===== src/rtl/hazard_ctrl_pkg.sv =====
// Shared types and encodings for the pipeline hazard controller.
// Contents:
//   reg_idx_t / fwd_sel_t : register-number and forwarding-select types
//   FWD_*                 : EX operand source encodings
//   sb_entry_t / SB_NOP   : scoreboard entry layout and the bubble (NOP) value
//   fwd_pick()            : youngest-first forwarding priority
package hazard_ctrl_pkg;

    localparam int unsigned REG_W = 5;
    localparam int unsigned FWD_W = 2;

    typedef logic [REG_W-1:0] reg_idx_t;
    typedef logic [FWD_W-1:0] fwd_sel_t;

    // EX operand sources
    localparam fwd_sel_t FWD_RF = 2'b00;  // register file
    localparam fwd_sel_t FWD_EM = 2'b01;  // RD_VAL_EM
    localparam fwd_sel_t FWD_MW = 2'b10;  // RD_VAL_MW
    localparam fwd_sel_t FWD_WB = 2'b11;  // WE_RD_VAL, written one cycle earlier

    typedef struct packed {
        logic     v;
        reg_idx_t rd;
        logic     we;
        logic     ld;
    } sb_entry_t;

    // A bubble in DE is a NOP: IALU=0, RD=0, nothing written.
    localparam sb_entry_t SB_NOP = '{v: 1'b0, rd: '0, we: 1'b0, ld: 1'b0};

    // Youngest producer wins: DE occupant, then EM, then MW.
    function automatic fwd_sel_t fwd_pick(input logic hit_de, input logic hit_em,
                                          input logic hit_mw);
        if (hit_de) return FWD_EM;
        if (hit_em) return FWD_MW;
        if (hit_mw) return FWD_WB;
        return FWD_RF;
    endfunction

endpackage


===== src/rtl/hazard_ctrl_if.sv =====
// ID-stage hazard query and pipeline control bundle.
//   master : pipeline side, drives the ID instruction info and EX redirect
//   slave  : hazard controller, returns stall/flush/bubble and forwarding selects
interface hazard_ctrl_if;
    import hazard_ctrl_pkg::*;

    logic     id_valid;
    reg_idx_t id_rs1;
    reg_idx_t id_rs2;
    logic     id_use_rs1;
    logic     id_use_rs2;
    reg_idx_t id_rd;
    logic     id_we;
    logic     id_is_load;
    logic     ex_redirect;

    logic     stall_pc;
    logic     stall_fd;
    logic     bubble_de;
    logic     flush_fd;
    fwd_sel_t fwd_a_sel;
    fwd_sel_t fwd_b_sel;

    modport master (
        output id_valid, id_rs1, id_rs2, id_use_rs1, id_use_rs2, id_rd, id_we, id_is_load,
        output ex_redirect,
        input  stall_pc, stall_fd, bubble_de, flush_fd, fwd_a_sel, fwd_b_sel
    );

    modport slave (
        input  id_valid, id_rs1, id_rs2, id_use_rs1, id_use_rs2, id_rd, id_we, id_is_load,
        input  ex_redirect,
        output stall_pc, stall_fd, bubble_de, flush_fd, fwd_a_sel, fwd_b_sel
    );

endinterface


===== src/rtl/hazard_ctrl_sb_entry.sv =====
// One scoreboard entry: registers a {v, rd, we, ld} record every clock and
// compares it against the two ID source registers.
//   i_clk, i_rstn      : clock, async active-low reset (entry goes invalid)
//   i_d                : next entry value
//   i_rs_a / i_use_a   : operand A source and "source is really read" qualifier
//   i_rs_b / i_use_b   : operand B likewise
//   o_q                : current entry (feeds the next-older stage)
//   o_hit_a / o_hit_b  : entry will write the register operand A / B reads
module hazard_ctrl_sb_entry
    import hazard_ctrl_pkg::*;
(
    input  logic      i_clk,
    input  logic      i_rstn,
    input  sb_entry_t i_d,
    input  reg_idx_t  i_rs_a,
    input  logic      i_use_a,
    input  reg_idx_t  i_rs_b,
    input  logic      i_use_b,
    output sb_entry_t o_q,
    output logic      o_hit_a,
    output logic      o_hit_b
);

    sb_entry_t r_q;

    always_ff @(posedge i_clk or negedge i_rstn) begin
        if (!i_rstn) begin
            r_q <= SB_NOP;
        end else begin
            r_q <= i_d;
        end
    end

    // x0 is hardwired, so it never matches regardless of what is in flight.
    assign o_hit_a = i_use_a & r_q.v & r_q.we & (r_q.rd == i_rs_a) & (i_rs_a != '0);
    assign o_hit_b = i_use_b & r_q.v & r_q.we & (r_q.rd == i_rs_b) & (i_rs_b != '0);
    assign o_q     = r_q;

endmodule


===== src/rtl/hazard_ctrl.sv =====
// Interlock and forwarding controller for the 5-stage RV32I pipeline.
// Tracks destination registers in flight in DE/EM/MW and from that drives
// PC/FD stalls, the DE bubble, the FD flush, registered EX forwarding selects
// and saturating stall/flush event counters.
//   i_clk, i_rstn : clock, async active-low reset
//   hz            : ID query / pipeline control bundle (slave side)
//   o_stall_cnt   : cycles stalled on a data hazard (saturating)
//   o_flush_cnt   : EX redirect cycles (saturating)
// FWD_EN = 0 builds an interlock-only variant: stall until the producer has
// left MW, forwarding selects stay at the register file.
module hazard_ctrl
    import hazard_ctrl_pkg::*;
#(
    parameter bit          FWD_EN = 1'b1,
    parameter int unsigned CNT_W  = 32
) (
    input  logic             i_clk,
    input  logic             i_rstn,
    hazard_ctrl_if.slave     hz,
    output logic [CNT_W-1:0] o_stall_cnt,
    output logic [CNT_W-1:0] o_flush_cnt
);

    localparam logic [CNT_W-1:0] CNT_MAX = '1;

    sb_entry_t w_sb_in;
    sb_entry_t w_sb_de;
    sb_entry_t w_sb_em;
    sb_entry_t w_sb_mw;

    logic w_use_a;
    logic w_use_b;
    logic w_hit_a_de, w_hit_b_de;
    logic w_hit_a_em, w_hit_b_em;
    logic w_hit_a_mw, w_hit_b_mw;
    logic w_lu_de;
    logic w_lu_any;
    logic w_lu;
    logic w_stall_pc;
    logic w_stall_fd;
    logic w_bubble;
    logic w_flush_fd;
    logic w_unused_mw;

    fwd_sel_t         r_fwd_a;
    fwd_sel_t         r_fwd_b;
    logic [CNT_W-1:0] r_stall_cnt;
    logic [CNT_W-1:0] r_flush_cnt;

    assign w_use_a = hz.id_valid & hz.id_use_rs1;
    assign w_use_b = hz.id_valid & hz.id_use_rs2;

    // Next DE entry: the ID instruction, or a NOP when it is held back/killed.
    always_comb begin
        w_sb_in = SB_NOP;
        if (!w_bubble) begin
            w_sb_in.v  = hz.id_valid & hz.id_we & (hz.id_rd != '0);
            w_sb_in.rd = hz.id_rd;
            w_sb_in.we = hz.id_we;
            w_sb_in.ld = hz.id_is_load;
        end
    end

    hazard_ctrl_sb_entry u_sb_de (
        .i_clk   (i_clk),
        .i_rstn  (i_rstn),
        .i_d     (w_sb_in),
        .i_rs_a  (hz.id_rs1),
        .i_use_a (w_use_a),
        .i_rs_b  (hz.id_rs2),
        .i_use_b (w_use_b),
        .o_q     (w_sb_de),
        .o_hit_a (w_hit_a_de),
        .o_hit_b (w_hit_b_de)
    );

    hazard_ctrl_sb_entry u_sb_em (
        .i_clk   (i_clk),
        .i_rstn  (i_rstn),
        .i_d     (w_sb_de),
        .i_rs_a  (hz.id_rs1),
        .i_use_a (w_use_a),
        .i_rs_b  (hz.id_rs2),
        .i_use_b (w_use_b),
        .o_q     (w_sb_em),
        .o_hit_a (w_hit_a_em),
        .o_hit_b (w_hit_b_em)
    );

    hazard_ctrl_sb_entry u_sb_mw (
        .i_clk   (i_clk),
        .i_rstn  (i_rstn),
        .i_d     (w_sb_em),
        .i_rs_a  (hz.id_rs1),
        .i_use_a (w_use_a),
        .i_rs_b  (hz.id_rs2),
        .i_use_b (w_use_b),
        .o_q     (w_sb_mw),
        .o_hit_a (w_hit_a_mw),
        .o_hit_b (w_hit_b_mw)
    );

    // The oldest entry retires after MW; only its match outputs matter.
    assign w_unused_mw = ^w_sb_mw;

    // With forwarding, only a load still in DE cannot be bypassed in time.
    assign w_lu_de  = (w_hit_a_de | w_hit_b_de) & w_sb_de.ld;
    assign w_lu_any = w_hit_a_de | w_hit_b_de | w_hit_a_em | w_hit_b_em |
                      w_hit_a_mw | w_hit_b_mw;
    assign w_lu     = FWD_EN ? w_lu_de : w_lu_any;

    // A redirect beats a stall: the stalled instruction is on the wrong path.
    always_comb begin
        w_stall_pc = 1'b0;
        w_stall_fd = 1'b0;
        w_bubble   = 1'b0;
        w_flush_fd = 1'b0;
        if (hz.ex_redirect) begin
            w_flush_fd = 1'b1;
            w_bubble   = 1'b1;
        end else if (w_lu) begin
            w_stall_pc = 1'b1;
            w_stall_fd = 1'b1;
            w_bubble   = 1'b1;
        end
    end

    // Selects are captured as the consumer enters DE so they hold for its EX cycle.
    always_ff @(posedge i_clk or negedge i_rstn) begin
        if (!i_rstn) begin
            r_fwd_a <= FWD_RF;
            r_fwd_b <= FWD_RF;
        end else if (!FWD_EN || w_bubble) begin
            r_fwd_a <= FWD_RF;
            r_fwd_b <= FWD_RF;
        end else begin
            r_fwd_a <= fwd_pick(w_hit_a_de, w_hit_a_em, w_hit_a_mw);
            r_fwd_b <= fwd_pick(w_hit_b_de, w_hit_b_em, w_hit_b_mw);
        end
    end

    always_ff @(posedge i_clk or negedge i_rstn) begin
        if (!i_rstn) begin
            r_stall_cnt <= '0;
            r_flush_cnt <= '0;
        end else begin
            if (w_lu && !hz.ex_redirect && (r_stall_cnt != CNT_MAX)) begin
                r_stall_cnt <= r_stall_cnt + CNT_W'(1);
            end
            if (hz.ex_redirect && (r_flush_cnt != CNT_MAX)) begin
                r_flush_cnt <= r_flush_cnt + CNT_W'(1);
            end
        end
    end

    assign hz.stall_pc  = w_stall_pc;
    assign hz.stall_fd  = w_stall_fd;
    assign hz.bubble_de = w_bubble;
    assign hz.flush_fd  = w_flush_fd;
    assign hz.fwd_a_sel = r_fwd_a;
    assign hz.fwd_b_sel = r_fwd_b;
    assign o_stall_cnt  = r_stall_cnt;
    assign o_flush_cnt  = r_flush_cnt;

endmodule


===== src/flat_wrapper.sv =====
// flat-port wrapper written by rule: the top's interface ports become plain ports
module hazard_ctrl_flat import hazard_ctrl_pkg::*;
#(
    parameter bit          FWD_EN = 1'b1,
    parameter int unsigned CNT_W  = 32
)
  (i_clk, i_rstn, o_stall_cnt, o_flush_cnt, hz_id_valid, hz_id_rs1, hz_id_rs2, hz_id_use_rs1, hz_id_use_rs2, hz_id_rd, hz_id_we, hz_id_is_load, hz_ex_redirect, hz_stall_pc, hz_stall_fd, hz_bubble_de, hz_flush_fd, hz_fwd_a_sel, hz_fwd_b_sel);
  hazard_ctrl_if hz_i ();
  input  logic i_clk;
  input  logic i_rstn;
  output logic [CNT_W-1:0] o_stall_cnt;
  output logic [CNT_W-1:0] o_flush_cnt;
  input wire logic [$bits(hz_i.id_valid)-1:0] hz_id_valid;
  input wire logic [$bits(hz_i.id_rs1)-1:0] hz_id_rs1;
  input wire logic [$bits(hz_i.id_rs2)-1:0] hz_id_rs2;
  input wire logic [$bits(hz_i.id_use_rs1)-1:0] hz_id_use_rs1;
  input wire logic [$bits(hz_i.id_use_rs2)-1:0] hz_id_use_rs2;
  input wire logic [$bits(hz_i.id_rd)-1:0] hz_id_rd;
  input wire logic [$bits(hz_i.id_we)-1:0] hz_id_we;
  input wire logic [$bits(hz_i.id_is_load)-1:0] hz_id_is_load;
  input wire logic [$bits(hz_i.ex_redirect)-1:0] hz_ex_redirect;
  output wire logic [$bits(hz_i.stall_pc)-1:0] hz_stall_pc;
  output wire logic [$bits(hz_i.stall_fd)-1:0] hz_stall_fd;
  output wire logic [$bits(hz_i.bubble_de)-1:0] hz_bubble_de;
  output wire logic [$bits(hz_i.flush_fd)-1:0] hz_flush_fd;
  output wire logic [$bits(hz_i.fwd_a_sel)-1:0] hz_fwd_a_sel;
  output wire logic [$bits(hz_i.fwd_b_sel)-1:0] hz_fwd_b_sel;
  assign hz_i.id_valid = hz_id_valid;
  assign hz_i.id_rs1 = hz_id_rs1;
  assign hz_i.id_rs2 = hz_id_rs2;
  assign hz_i.id_use_rs1 = hz_id_use_rs1;
  assign hz_i.id_use_rs2 = hz_id_use_rs2;
  assign hz_i.id_rd = hz_id_rd;
  assign hz_i.id_we = hz_id_we;
  assign hz_i.id_is_load = hz_id_is_load;
  assign hz_i.ex_redirect = hz_ex_redirect;
  assign hz_stall_pc = hz_i.stall_pc;
  assign hz_stall_fd = hz_i.stall_fd;
  assign hz_bubble_de = hz_i.bubble_de;
  assign hz_flush_fd = hz_i.flush_fd;
  assign hz_fwd_a_sel = hz_i.fwd_a_sel;
  assign hz_fwd_b_sel = hz_i.fwd_b_sel;
  hazard_ctrl #(.FWD_EN(FWD_EN), .CNT_W(CNT_W)) u_core (.i_clk(i_clk), .i_rstn(i_rstn), .hz(hz_i), .o_stall_cnt(o_stall_cnt), .o_flush_cnt(o_flush_cnt));
endmodule

===== config.mk =====
export PLATFORM = ihp-sg13g2
export DESIGN_NAME = hazard_ctrl_flat
export DESIGN_NICKNAME = d
export VERILOG_FILES = /design/src/rtl/hazard_ctrl_pkg.sv /design/src/rtl/hazard_ctrl_if.sv /design/src/rtl/hazard_ctrl_sb_entry.sv /design/src/rtl/hazard_ctrl.sv /design/src/flat_wrapper.sv
export SDC_FILE = /design/constraint.sdc
export NUM_CORES = 1
export LEC_CHECK = 0
export ABC_AREA = 1
export BUFFER_PORTS_ARGS = -buffer_cell sg13g2_buf_4
export CELL_PAD_IN_SITES_DETAIL_PLACEMENT = 1
export CELL_PAD_IN_SITES_GLOBAL_PLACEMENT = 1
export CORE_UTILIZATION = 40
export DETAILED_ROUTE_END_ITERATION = 6
export HOLD_SLACK_MARGIN = 0.08
export PLACE_DENSITY_LB_ADDON = 0.12
export REMOVE_ABC_BUFFERS = 1
export SLEW_MARGIN = 15
export SYNTH_ARGS = -nofsm -noshare
export SYNTH_HDL_FRONTEND = slang
export SYNTH_SLANG_ARGS = --single-unit

===== constraint.sdc =====
create_clock -name i_clk -period 2.6 [get_ports i_clk]
set_input_delay 0.13 -clock i_clk [delete_from_list [all_inputs] [get_ports i_clk]]
set_output_delay 0.13 -clock i_clk [all_outputs]
set_load 0.02 [all_outputs]

* Word-level counts from Yosys, hierarchy flattened
Index checks and enable logic that the tools add are counted.
** Operators by class
- Add/subtract/negate cells :: 2
- Eq/ne operators :: 8
- Multiplexer cells :: 37
- Bitwise gates (word level) :: 30
- Reductions and logical operators :: 7
** Operator list (number)
- 32-bit by 1-bit adder with 32-bit output (second input constant) :: 2
- 32-bit inequality test (second input constant) :: 2
- 5-bit equality test :: 6
- 1-bit AND :: 29
- 2-bit two-way mux :: 14
- 1-bit two-way mux :: 22
- 5-bit nonzero test :: 3
- 8-bit two-way mux :: 1
- 1-bit logical AND :: 3
- 1-bit logical NOT :: 1
- 1-bit OR :: 1
** Storage, ports and cells
- Bits in registers :: 90
- Input bits :: 23
- Output and inout bits :: 72
- Logic and storage cells :: 98

* Logic depth before layout (Yosys ltp)
Gate-level depths: netlist (run 1).
- Depth after elaboration :: 19
- Depth in mapped cells :: 22
- Depth with buffers taken out :: 20

* Hierarchy
From an unflattened synthesis (run 1), not the netlist that was laid out.
** Unflattened totals
- Cell total of the unflattened synthesis :: 517
- Area, all modules :: 8402.4 um^2
** Modules (own cells, without submodules)
- hazard_ctrl :: times used 1, cells an instance 352, area an instance 5925.7 um^2, seq. area each 3331.2 um^2
- hazard_ctrl_sb_entry :: times used 3, cells an instance 55, area an instance 825.6 um^2, seq. area each 391.9 um^2

* Least setup slack after synthesis (run 1)
No wires, ideal clock.
- Path kind :: register to register
- Start :: register u_core.r_stall_cnt[0], in the netlist u_core.o_stall_cnt[0]
- End :: register u_core.r_stall_cnt[4], in the netlist u_core.o_stall_cnt[4]
- Library setup time :: 119 ps
- Arrival :: 2751 ps
- Required time :: 2481 ps
- Setup slack :: -270 ps
- Cell stages (with the launch flop) :: 19
- Path buffers :: 2
- Period minus slack after synthesis :: 2870 ps
- Cells stage by stage :: dfrbpq_1 > nand2_2 > nor3_2 > nand4_1 > nor3_2 > nand4_1 > nor3_2 > nand4_1 > nor3_2 > nand4_1 > nor3_2 > nand3_1 > nor3_2 > nand3_1 > buf_4 > nand2_2 > buf_8 > nand2_2 > nand2_1
** Between the ends
- Cells in the longest elaborated chain, start to end :: 2
- Elaborated cells on any way between the ends :: 3
- Classes of those cells :: add/sub (1); eq/ne (1); reduce/logical (1)
** RTL lines
- from (decl) :: line hazard_ctrl.sv:47 : logic [CNT_W-1:0] r_stall_cnt;
- from (signal assigned) :: line hazard_ctrl.sv:148 : r_stall_cnt <= r_stall_cnt + CNT_W'(1);
- parallel branches: the longest is 2 deep, another holds 32-bit by 1-bit adder with 32-bit output
Parallel ways; which one is timed is not known.
A chain may end at the register's enable or synchronous reset.

* Final worst setup path (run 1)
- Start :: register u_core.r_stall_cnt[0], in the netlist u_core.o_stall_cnt[0]
- End :: register u_core.r_stall_cnt[10], in the netlist u_core.o_stall_cnt[10]
Same word-level chain as after synthesis.

==> results of run 1 <==
power groups by stage:
stage	Combinational [mW]	Clock [mW]	Sequential, mW
after floorplan	0.0827	0	2.00
after global placement	0.243	0	1.98
after detailed placement	0.247	0	1.98
after CTS	0.260	1.40	1.96
after global routing	0.324	1.45	1.97
final	0.299	1.37	1.97
logic make-up (layout without fill, tap and decap cells):
kind of cell / after synthesis / count (layout) / share of synthesized area [%]
flip-flops: 90 / 90 / 49.3
buffers and inverters: 68 / 296 / 5.82
AO/OA/AOI/OAI: 25 / 25 / 2.62
AND/OR/NAND/NOR: 314 / 314 / 31.0
XOR/XNOR: 69 / 69 / 11.2
state kept, by name, indices dropped and copies added (netlist names):
register             count
u_core.hz.fwd_a_sel      2
u_core.hz.fwd_b_sel      2
u_core.o_flush_cnt      32
u_core.o_stall_cnt      32
u_core.u_sb_de.o_q       8
u_core.u_sb_em.o_q       7
u_core.u_sb_mw.o_q       7
Yosys cell counts (2+ instances only):
| cell type | instances | area [sq um] |
|---|---|---|
| sg13g2_a21oi_1 | 13 | 118 |
| sg13g2_a22oi_1 | 4 | 43.4 |
| sg13g2_and2_1 | 3 | 27.2 |
| sg13g2_buf_1 | 14 | 102 |
| sg13g2_buf_2 | 2 | 18.1 |
| sg13g2_buf_4 | 7 | 102 |
| sg13g2_buf_8 | 3 | 70.8 |
| sg13g2_dfrbpq_1 | 90 | 4410 |
| sg13g2_inv_1 | 42 | 229 |
| sg13g2_nand2_1 | 119 | 864 |
| sg13g2_nand2_2 | 32 | 348 |
| sg13g2_nand2b_1 | 8 | 72.6 |
| sg13g2_nand3_1 | 76 | 689 |
| sg13g2_nand3b_1 | 3 | 38.1 |
| sg13g2_nand4_1 | 11 | 120 |
| sg13g2_nor2_1 | 16 | 116 |
| sg13g2_nor2b_1 | 21 | 191 |
| sg13g2_nor3_1 | 8 | 72.6 |
| sg13g2_nor3_2 | 9 | 147 |
| sg13g2_nor4_1 | 6 | 65.3 |
| sg13g2_o21ai_1 | 8 | 72.6 |
| sg13g2_xnor2_1 | 36 | 523 |
| sg13g2_xor2_1 | 33 | 479 |
tightest hold or removal path: cells and delay by family:
kind,cells,cell delay (ps)
buf+inv,1,80
compound gates,2,140
simple gates,1,100
metal layers:
| metal | vias up | share of wire (%) | track usage (%) |
|---|---|---|---|
| Metal1 | 2354 | - | - |
| Metal2 | 2032 | 59 | 20.6 |
| Metal3 | 67 | 38 | 11.3 |
| Metal4 | 0 | 2.2 | 0.158 |
| Metal5 | - | 0 | 0 |
worst max path at each step:
stage	startpoint	endpoint	slack, ps	depth (start not counted)
floorplan	u_core.o_stall_cnt[0]	u_core.o_stall_cnt[29]	-1240	16
global placement	u_core.o_flush_cnt[1]	u_core.o_flush_cnt[8]	30	21
detailed placement	u_core.o_flush_cnt[1]	u_core.o_flush_cnt[5]	-60	21
CTS	u_core.o_flush_cnt[1]	u_core.o_flush_cnt[5]	3	21
global route	u_core.o_stall_cnt[0]	u_core.o_stall_cnt[10]	-280	28
finish	u_core.o_stall_cnt[0]	u_core.o_stall_cnt[10]	-100	28
cells in the final DEF (no fill, tap or decap), types with 13 or more instances in the layout:
cell,netlist,layout
sg13g2_inv_1,42,48
sg13g2_nor2_1,16,16
sg13g2_buf_8,3,14
sg13g2_buf_1,14,99
sg13g2_a21oi_1,13,13
sg13g2_xnor2_1,36,36
sg13g2_xor2_1,33,33
sg13g2_nor2b_1,21,19
sg13g2_nand2_2,32,91
sg13g2_buf_16,0,24
sg13g2_nand2_1,119,60
sg13g2_nand3_1,76,76
sg13g2_buf_4,7,97
sg13g2_dfrbpq_1,90,85
what timing repair did:
| action | in CTS | in global routing |
|---|---|---|
| gates resized for setup | 4 | 122 |
| pin swaps | 0 | 20 |
| setup endpoints to repair | 27 | 61 |
| hold buffers | 11 | 0 |
| setup buffers | 0 | 60 |
| hold endpoints to repair | 14 | 0 |
layout make-up:
type	count	share of cell area [%]
Timing Repair Buffer	231	23.7
Inverter	42	1.80
Clock inverter	6	0.258
Sequential cell	90	34.8
Multi-Input combinational cell	408	33.5
Clock buffer	17	5.91
per-stage QoR:
stage	cell area [sq um]	worst slack, ps
after floorplan	8650	-1240
after global placement	10600	33.9
after detailed placement	10600	-57.9
after CTS	11500	2.81
after global routing	12700	-276
final	12700	-98.9
==> flow_summary.toml, run 1 <==
[placement]
gpl.final_weighted_congestion = 0.501
place_inst = 705
placement.io_buffers = 94
dp.final_hpwl_mm = 14.6

[timing]
rsz0062_at_grt = "yes"
finalHoldWorstSlack_ps = 189
final_critical_path_setup_slack_ps = -98.9
max_freq_mhz = 371
final-setup-viol-count = 2
worst-slew-pin-transition_ps = 288
finalMaxSlewViolations = 0
clock_skew_ps = 3.21
setup_tns_ps = -157
layout_min_cycle_time_ps = 2700
min_period_over_period_pct = 104
slew-limit-headroom_pct = 88.5
fanout_violations = 1
timing.final.hold_violations = 0

[run_status]
outcome = "finished, violations left"
violations_in_the_final_reports = "fanout limit, setup timing"

[power_and_ir_drop]
vdd_ir_drop_max_v = 0.00964
power.clock.fraction_pct = 37.6
comb_power_share_pct = 8.2
power.net_switching_mw = 0.616
post-layout-total-power_mw = 3.63
power_leakage_nw = 599
powerDensity_nw_per_um2 = 287
cellInternalPower_mw = 3.02
sw_frac_of_total_pct = 16.9
sequentialPowerShare_pct = 54.2

[setup_path]
cpLargestDelayFamily = "buffers and inverters"
worstSetupPathType = "reg -> reg"
rrSetupSlack_ps = -100
critical-path-max-stage-delay_ps = 190
ff_to_ff_path_depth = 28
critical_path.reg2reg.endpoint = "u_core.o_stall_cnt[10]"
critical_path_peak_fanout = 4
cp.arrival_ps = 2880
start_kind = "flip-flop"
crit_path_top_delay_cell = "sg13g2_dfrbpq_2"
required_ps = 2780
worst_path_most_repeated_cell = "sg13g2_buf_1"
critPathCaptureType = "flip-flop"
regToRegStartpoint = "u_core.o_stall_cnt[0]"
cp_num_buf_inv = 20

[yosys]
postSynthAreaPerCell_sq_um = 15.8
yosys_most_used_dff = "sg13g2_dfrbpq_1"
synth_seq_area_share_pct = 49.3
syn_inst = 566
mappedNetlistArea_sq_um = 8940
ys_types = 25
synth_seq_cells = 90
synth.yosys.warnings = 1

[final_layout]
multi_input_area_sq_um = 4250
utilization_pct = 57.8
instances_no_fill = 794
diodes = 0
final_layout_size_suffix_gt1_share_pct = 31.2
syn2layout_area_growth_pct = 41.8
fillers = 1453
layout.area.seq_sq_um = 4420
num-nets-final = 813

[drt]
routed-wl-metal4_um = 457
detail_route.drc_violations = 0
metal3_wirelength_mm = 7.94
first_pass_iters = 4
wire_per_inst_um = 26.0
drt-vias-per-instance = 5.61
routedLengthmetal2_mm = 12.3
drt_iter0_drcs = 182
via_count = 4453
detail-route-antenna-nets = 0
postRouteWirelength_mm = 20.7

[die]
floorplan.io_pins = 95
starting_utilization_of_the_core_area_pct = 40.8
nWellTaps = 0
die-area_sq_um = 34000
coreArea_sq_um = 21900
die-width_um = 185
floorplan.rows = 39
die_h_um = 185

[grt]
globalRoute.totalOverflow = 0
initial_antenna_violation_count = 0
grt_first_pass_wirelength_mm = 30.4
grtUsageTotal_pct = 7.75
first_global_vias = 4489
grt_start_max_net_pins = 17

[cts]
cts_num_sinks = 90
ctsRootBufferMaster = "sg13g2_buf_8"
cts_max_path_buffers = 2
clk_pin_slew_worst_paths_ps = 30
cts-buffers-inserted = 17
cts_tree = "done"
cts-htree-levels = 4
worst_skew_pair.late_latency_ps = 300

[min_path]
worstHoldPathCells = 4
hold-path-endpoint = "u_core.hz.fwd_b_sel[0]"
hold_path.class = "in -> reg"
hp-start = "hz_id_rs2[0]"

[flow_run]
max_cap_viol_count = 0
Note: power is estimated with default switching activity, not from simulation.
==> run 2: changes to the inputs <==
--- a/config.mk
+++ b/config.mk
@@ -6,11 +6,13 @@
 export NUM_CORES = 1
 export LEC_CHECK = 0
 export ABC_AREA = 1
-export BUFFER_PORTS_ARGS = -buffer_cell sg13g2_buf_4
+export CAP_MARGIN = 20
 export CELL_PAD_IN_SITES_DETAIL_PLACEMENT = 1
 export CELL_PAD_IN_SITES_GLOBAL_PLACEMENT = 1
 export CORE_UTILIZATION = 40
+export CTS_BUF_LIST = sg13g2_buf_8 sg13g2_buf_16
 export DETAILED_ROUTE_END_ITERATION = 6
+export DONT_BUFFER_PORTS = 1
 export HOLD_SLACK_MARGIN = 0.08
 export PLACE_DENSITY_LB_ADDON = 0.12
 export REMOVE_ABC_BUFFERS = 1
==> flow_summary.toml, run 2 (synthesis results as in run 1) <==
[run_status]
outcome = "finished, violations left"
violations_in_the_final_reports = "fanout limit"

[cts]
cts_tree = "done"
ctsRootBufferMaster = "sg13g2_buf_8"
clk_pin_slew_worst_paths_ps = 30
cts_max_path_buffers = 2
worst_skew_pair.late_latency_ps = 300
cts-htree-levels = 4
cts-buffers-inserted = 17
cts_num_sinks = 90

[setup_path]
critical_path.reg2reg.endpoint = "u_core.o_stall_cnt[13]"
rrSetupSlack_ps = 10
worst_path_most_repeated_cell = "sg13g2_buf_1"
crit_path_top_delay_cell = "sg13g2_dfrbpq_2"
required_ps = 2780
critical-path-max-stage-delay_ps = 190
cp_num_cells = 27
cp-startpoint = "u_core.o_stall_cnt[0]"
ff_to_ff_path_depth = 27
worstSetupPathType = "reg -> reg"
cp_num_buf_inv = 18
cpLargestDelayFamily = "buffers and inverters"
critPathCaptureType = "flip-flop"
regToRegStartpoint = "u_core.o_stall_cnt[0]"
critical_path_peak_fanout = 2
start_kind = "flip-flop"
cp.arrival_ps = 2770

[placement]
dp.final_hpwl_mm = 13.0
gpl.final_weighted_congestion = 0.489
placement.io_buffers = 0
place_inst = 602
placement.cell_area_sq_um = 9140

[timing]
max_freq_mhz = 386
worst-slew-pin-transition_ps = 657
fanout_violations = 3
slew-limit-headroom_pct = 73.8
layout_min_cycle_time_ps = 2590
final-setup-viol-count = 0
rsz0062_at_grt = "yes"
min_period_over_period_pct = 99.5
clock_skew_ps = 11.9
timing.final.hold_violations = 0
finalMaxSlewViolations = 0

[final_layout]
final_cell_mix = "88 x sg13g2_buf_1, 86 x sg13g2_dfrbpq_1, 84 x sg13g2_nand2_2"
instances_no_fill = 695
num-nets-final = 714
final_layout_size_suffix_gt1_share_pct = 21.6
multi_input_area_sq_um = 4230
final_common_cell = "sg13g2_buf_1"
design_area_sq_um = 11200
diodes = 0
fillers = 1461
layout.area.seq_sq_um = 4420
utilization_pct = 51.0
syn2layout_area_growth_pct = 25.0

[min_path]
worstHoldPathCells = 3
hold-path-endpoint = "u_core.hz.fwd_b_sel[0]"
hp-start = "hz_id_rs2[3]"
hold_path.class = "in -> reg"

[die]
starting_utilization_of_the_core_area_pct = 40.8
die-width_um = 185
die_h_um = 185
floorplan.rows = 39
coreArea_sq_um = 21900
die-area_sq_um = 34000
nWellTaps = 0
floorplan.io_pins = 95

[drt]
drt-vias-per-instance = 5.77
wire_per_inst_um = 27.4
drt_iter0_drcs = 180
first_pass_iters = 4
detail_route.drc_violations = 0
postRouteWirelength_mm = 19.0
via_count = 4009
detail-route-antenna-nets = 0

[power_and_ir_drop]
power_leakage_nw = 677
powerDensity_nw_per_um2 = 318
post-layout-total-power_mw = 3.56
vdd_ir_drop_max_v = 0.00994

[grt]
grtUsageTotal_pct = 7.42
grt_first_pass_wirelength_mm = 28.5
globalRoute.totalOverflow = 0
grt_start_max_net_pins = 91
first_global_vias = 4134
initial_antenna_violation_count = 0

[flow_run]
max_cap_viol_count = 0
-- run 2: what timing repair did --
item	CTS	global route
pin swaps	4	21
endpoints found under the hold margin	130	121
hold buffers	15	2
gates resized for setup	5	97
setup buffers	11	46
endpoints found under the setup margin	30	63
-- run 2: final cells by class --
class                      count  area share, %
clock inverter                 6          0.292
multi-input combinational    408           37.9
clock buffer                  17           6.70
inverter                      42           2.04
sequential                    90           39.5
timing repair buffer         132           13.6
-- run 2: tightest hold or removal path, cell delays in order --
cell	delay [ps]
sg13g2_a22oi_1	60
sg13g2_nand4_1	100
sg13g2_a21oi_1	80
-- run 2: per-stage QoR --
stage | setup TNS, ps | hold WS [ps] | setup WS, ps
floorplan | -72710 | 193 | -1240
global placement | 0 | 197 | 40.9
detailed placement | -2310 | 197 | -109
CTS | 0 | -66.5 | 11.4
global route | -5440 | 63.3 | -208
finish | 0 | 98.0 | 12.2
-- run 2: worst max-delay path by stage --
stage	endpoint	slack [ps]
floorplan	u_core.o_stall_cnt[29]	-1240
global placement	u_core.o_flush_cnt[6]	40
detailed placement	u_core.o_flush_cnt[4]	-110
CTS	u_core.o_flush_cnt[25]	10
global route	u_core.o_stall_cnt[13]	-210
finish	u_core.o_stall_cnt[13]	10
-- run 2: routing by layer --
| layer | share of wire (%) | vias up | routed length [um] | global-route usage (%) |
|---|---|---|---|---|
| Metal1 | - | 2164 | - | - |
| Metal3 | 40 | 24 | 7580 | 11.1 |
| Metal2 | 59 | 1821 | 11300 | 19.5 |
| Metal5 | 0 | - | 0 | 0 |
| Metal4 | 0.88 | 0 | 167 | 0 |
-- run 2: report_power, final --
| part | internal, mW | switching (mW) |
|---|---|---|
| clock network | 0.928 | 0.436 |
| logic | 0.0995 | 0.125 |
| registers | 1.94 | 0.0265 |
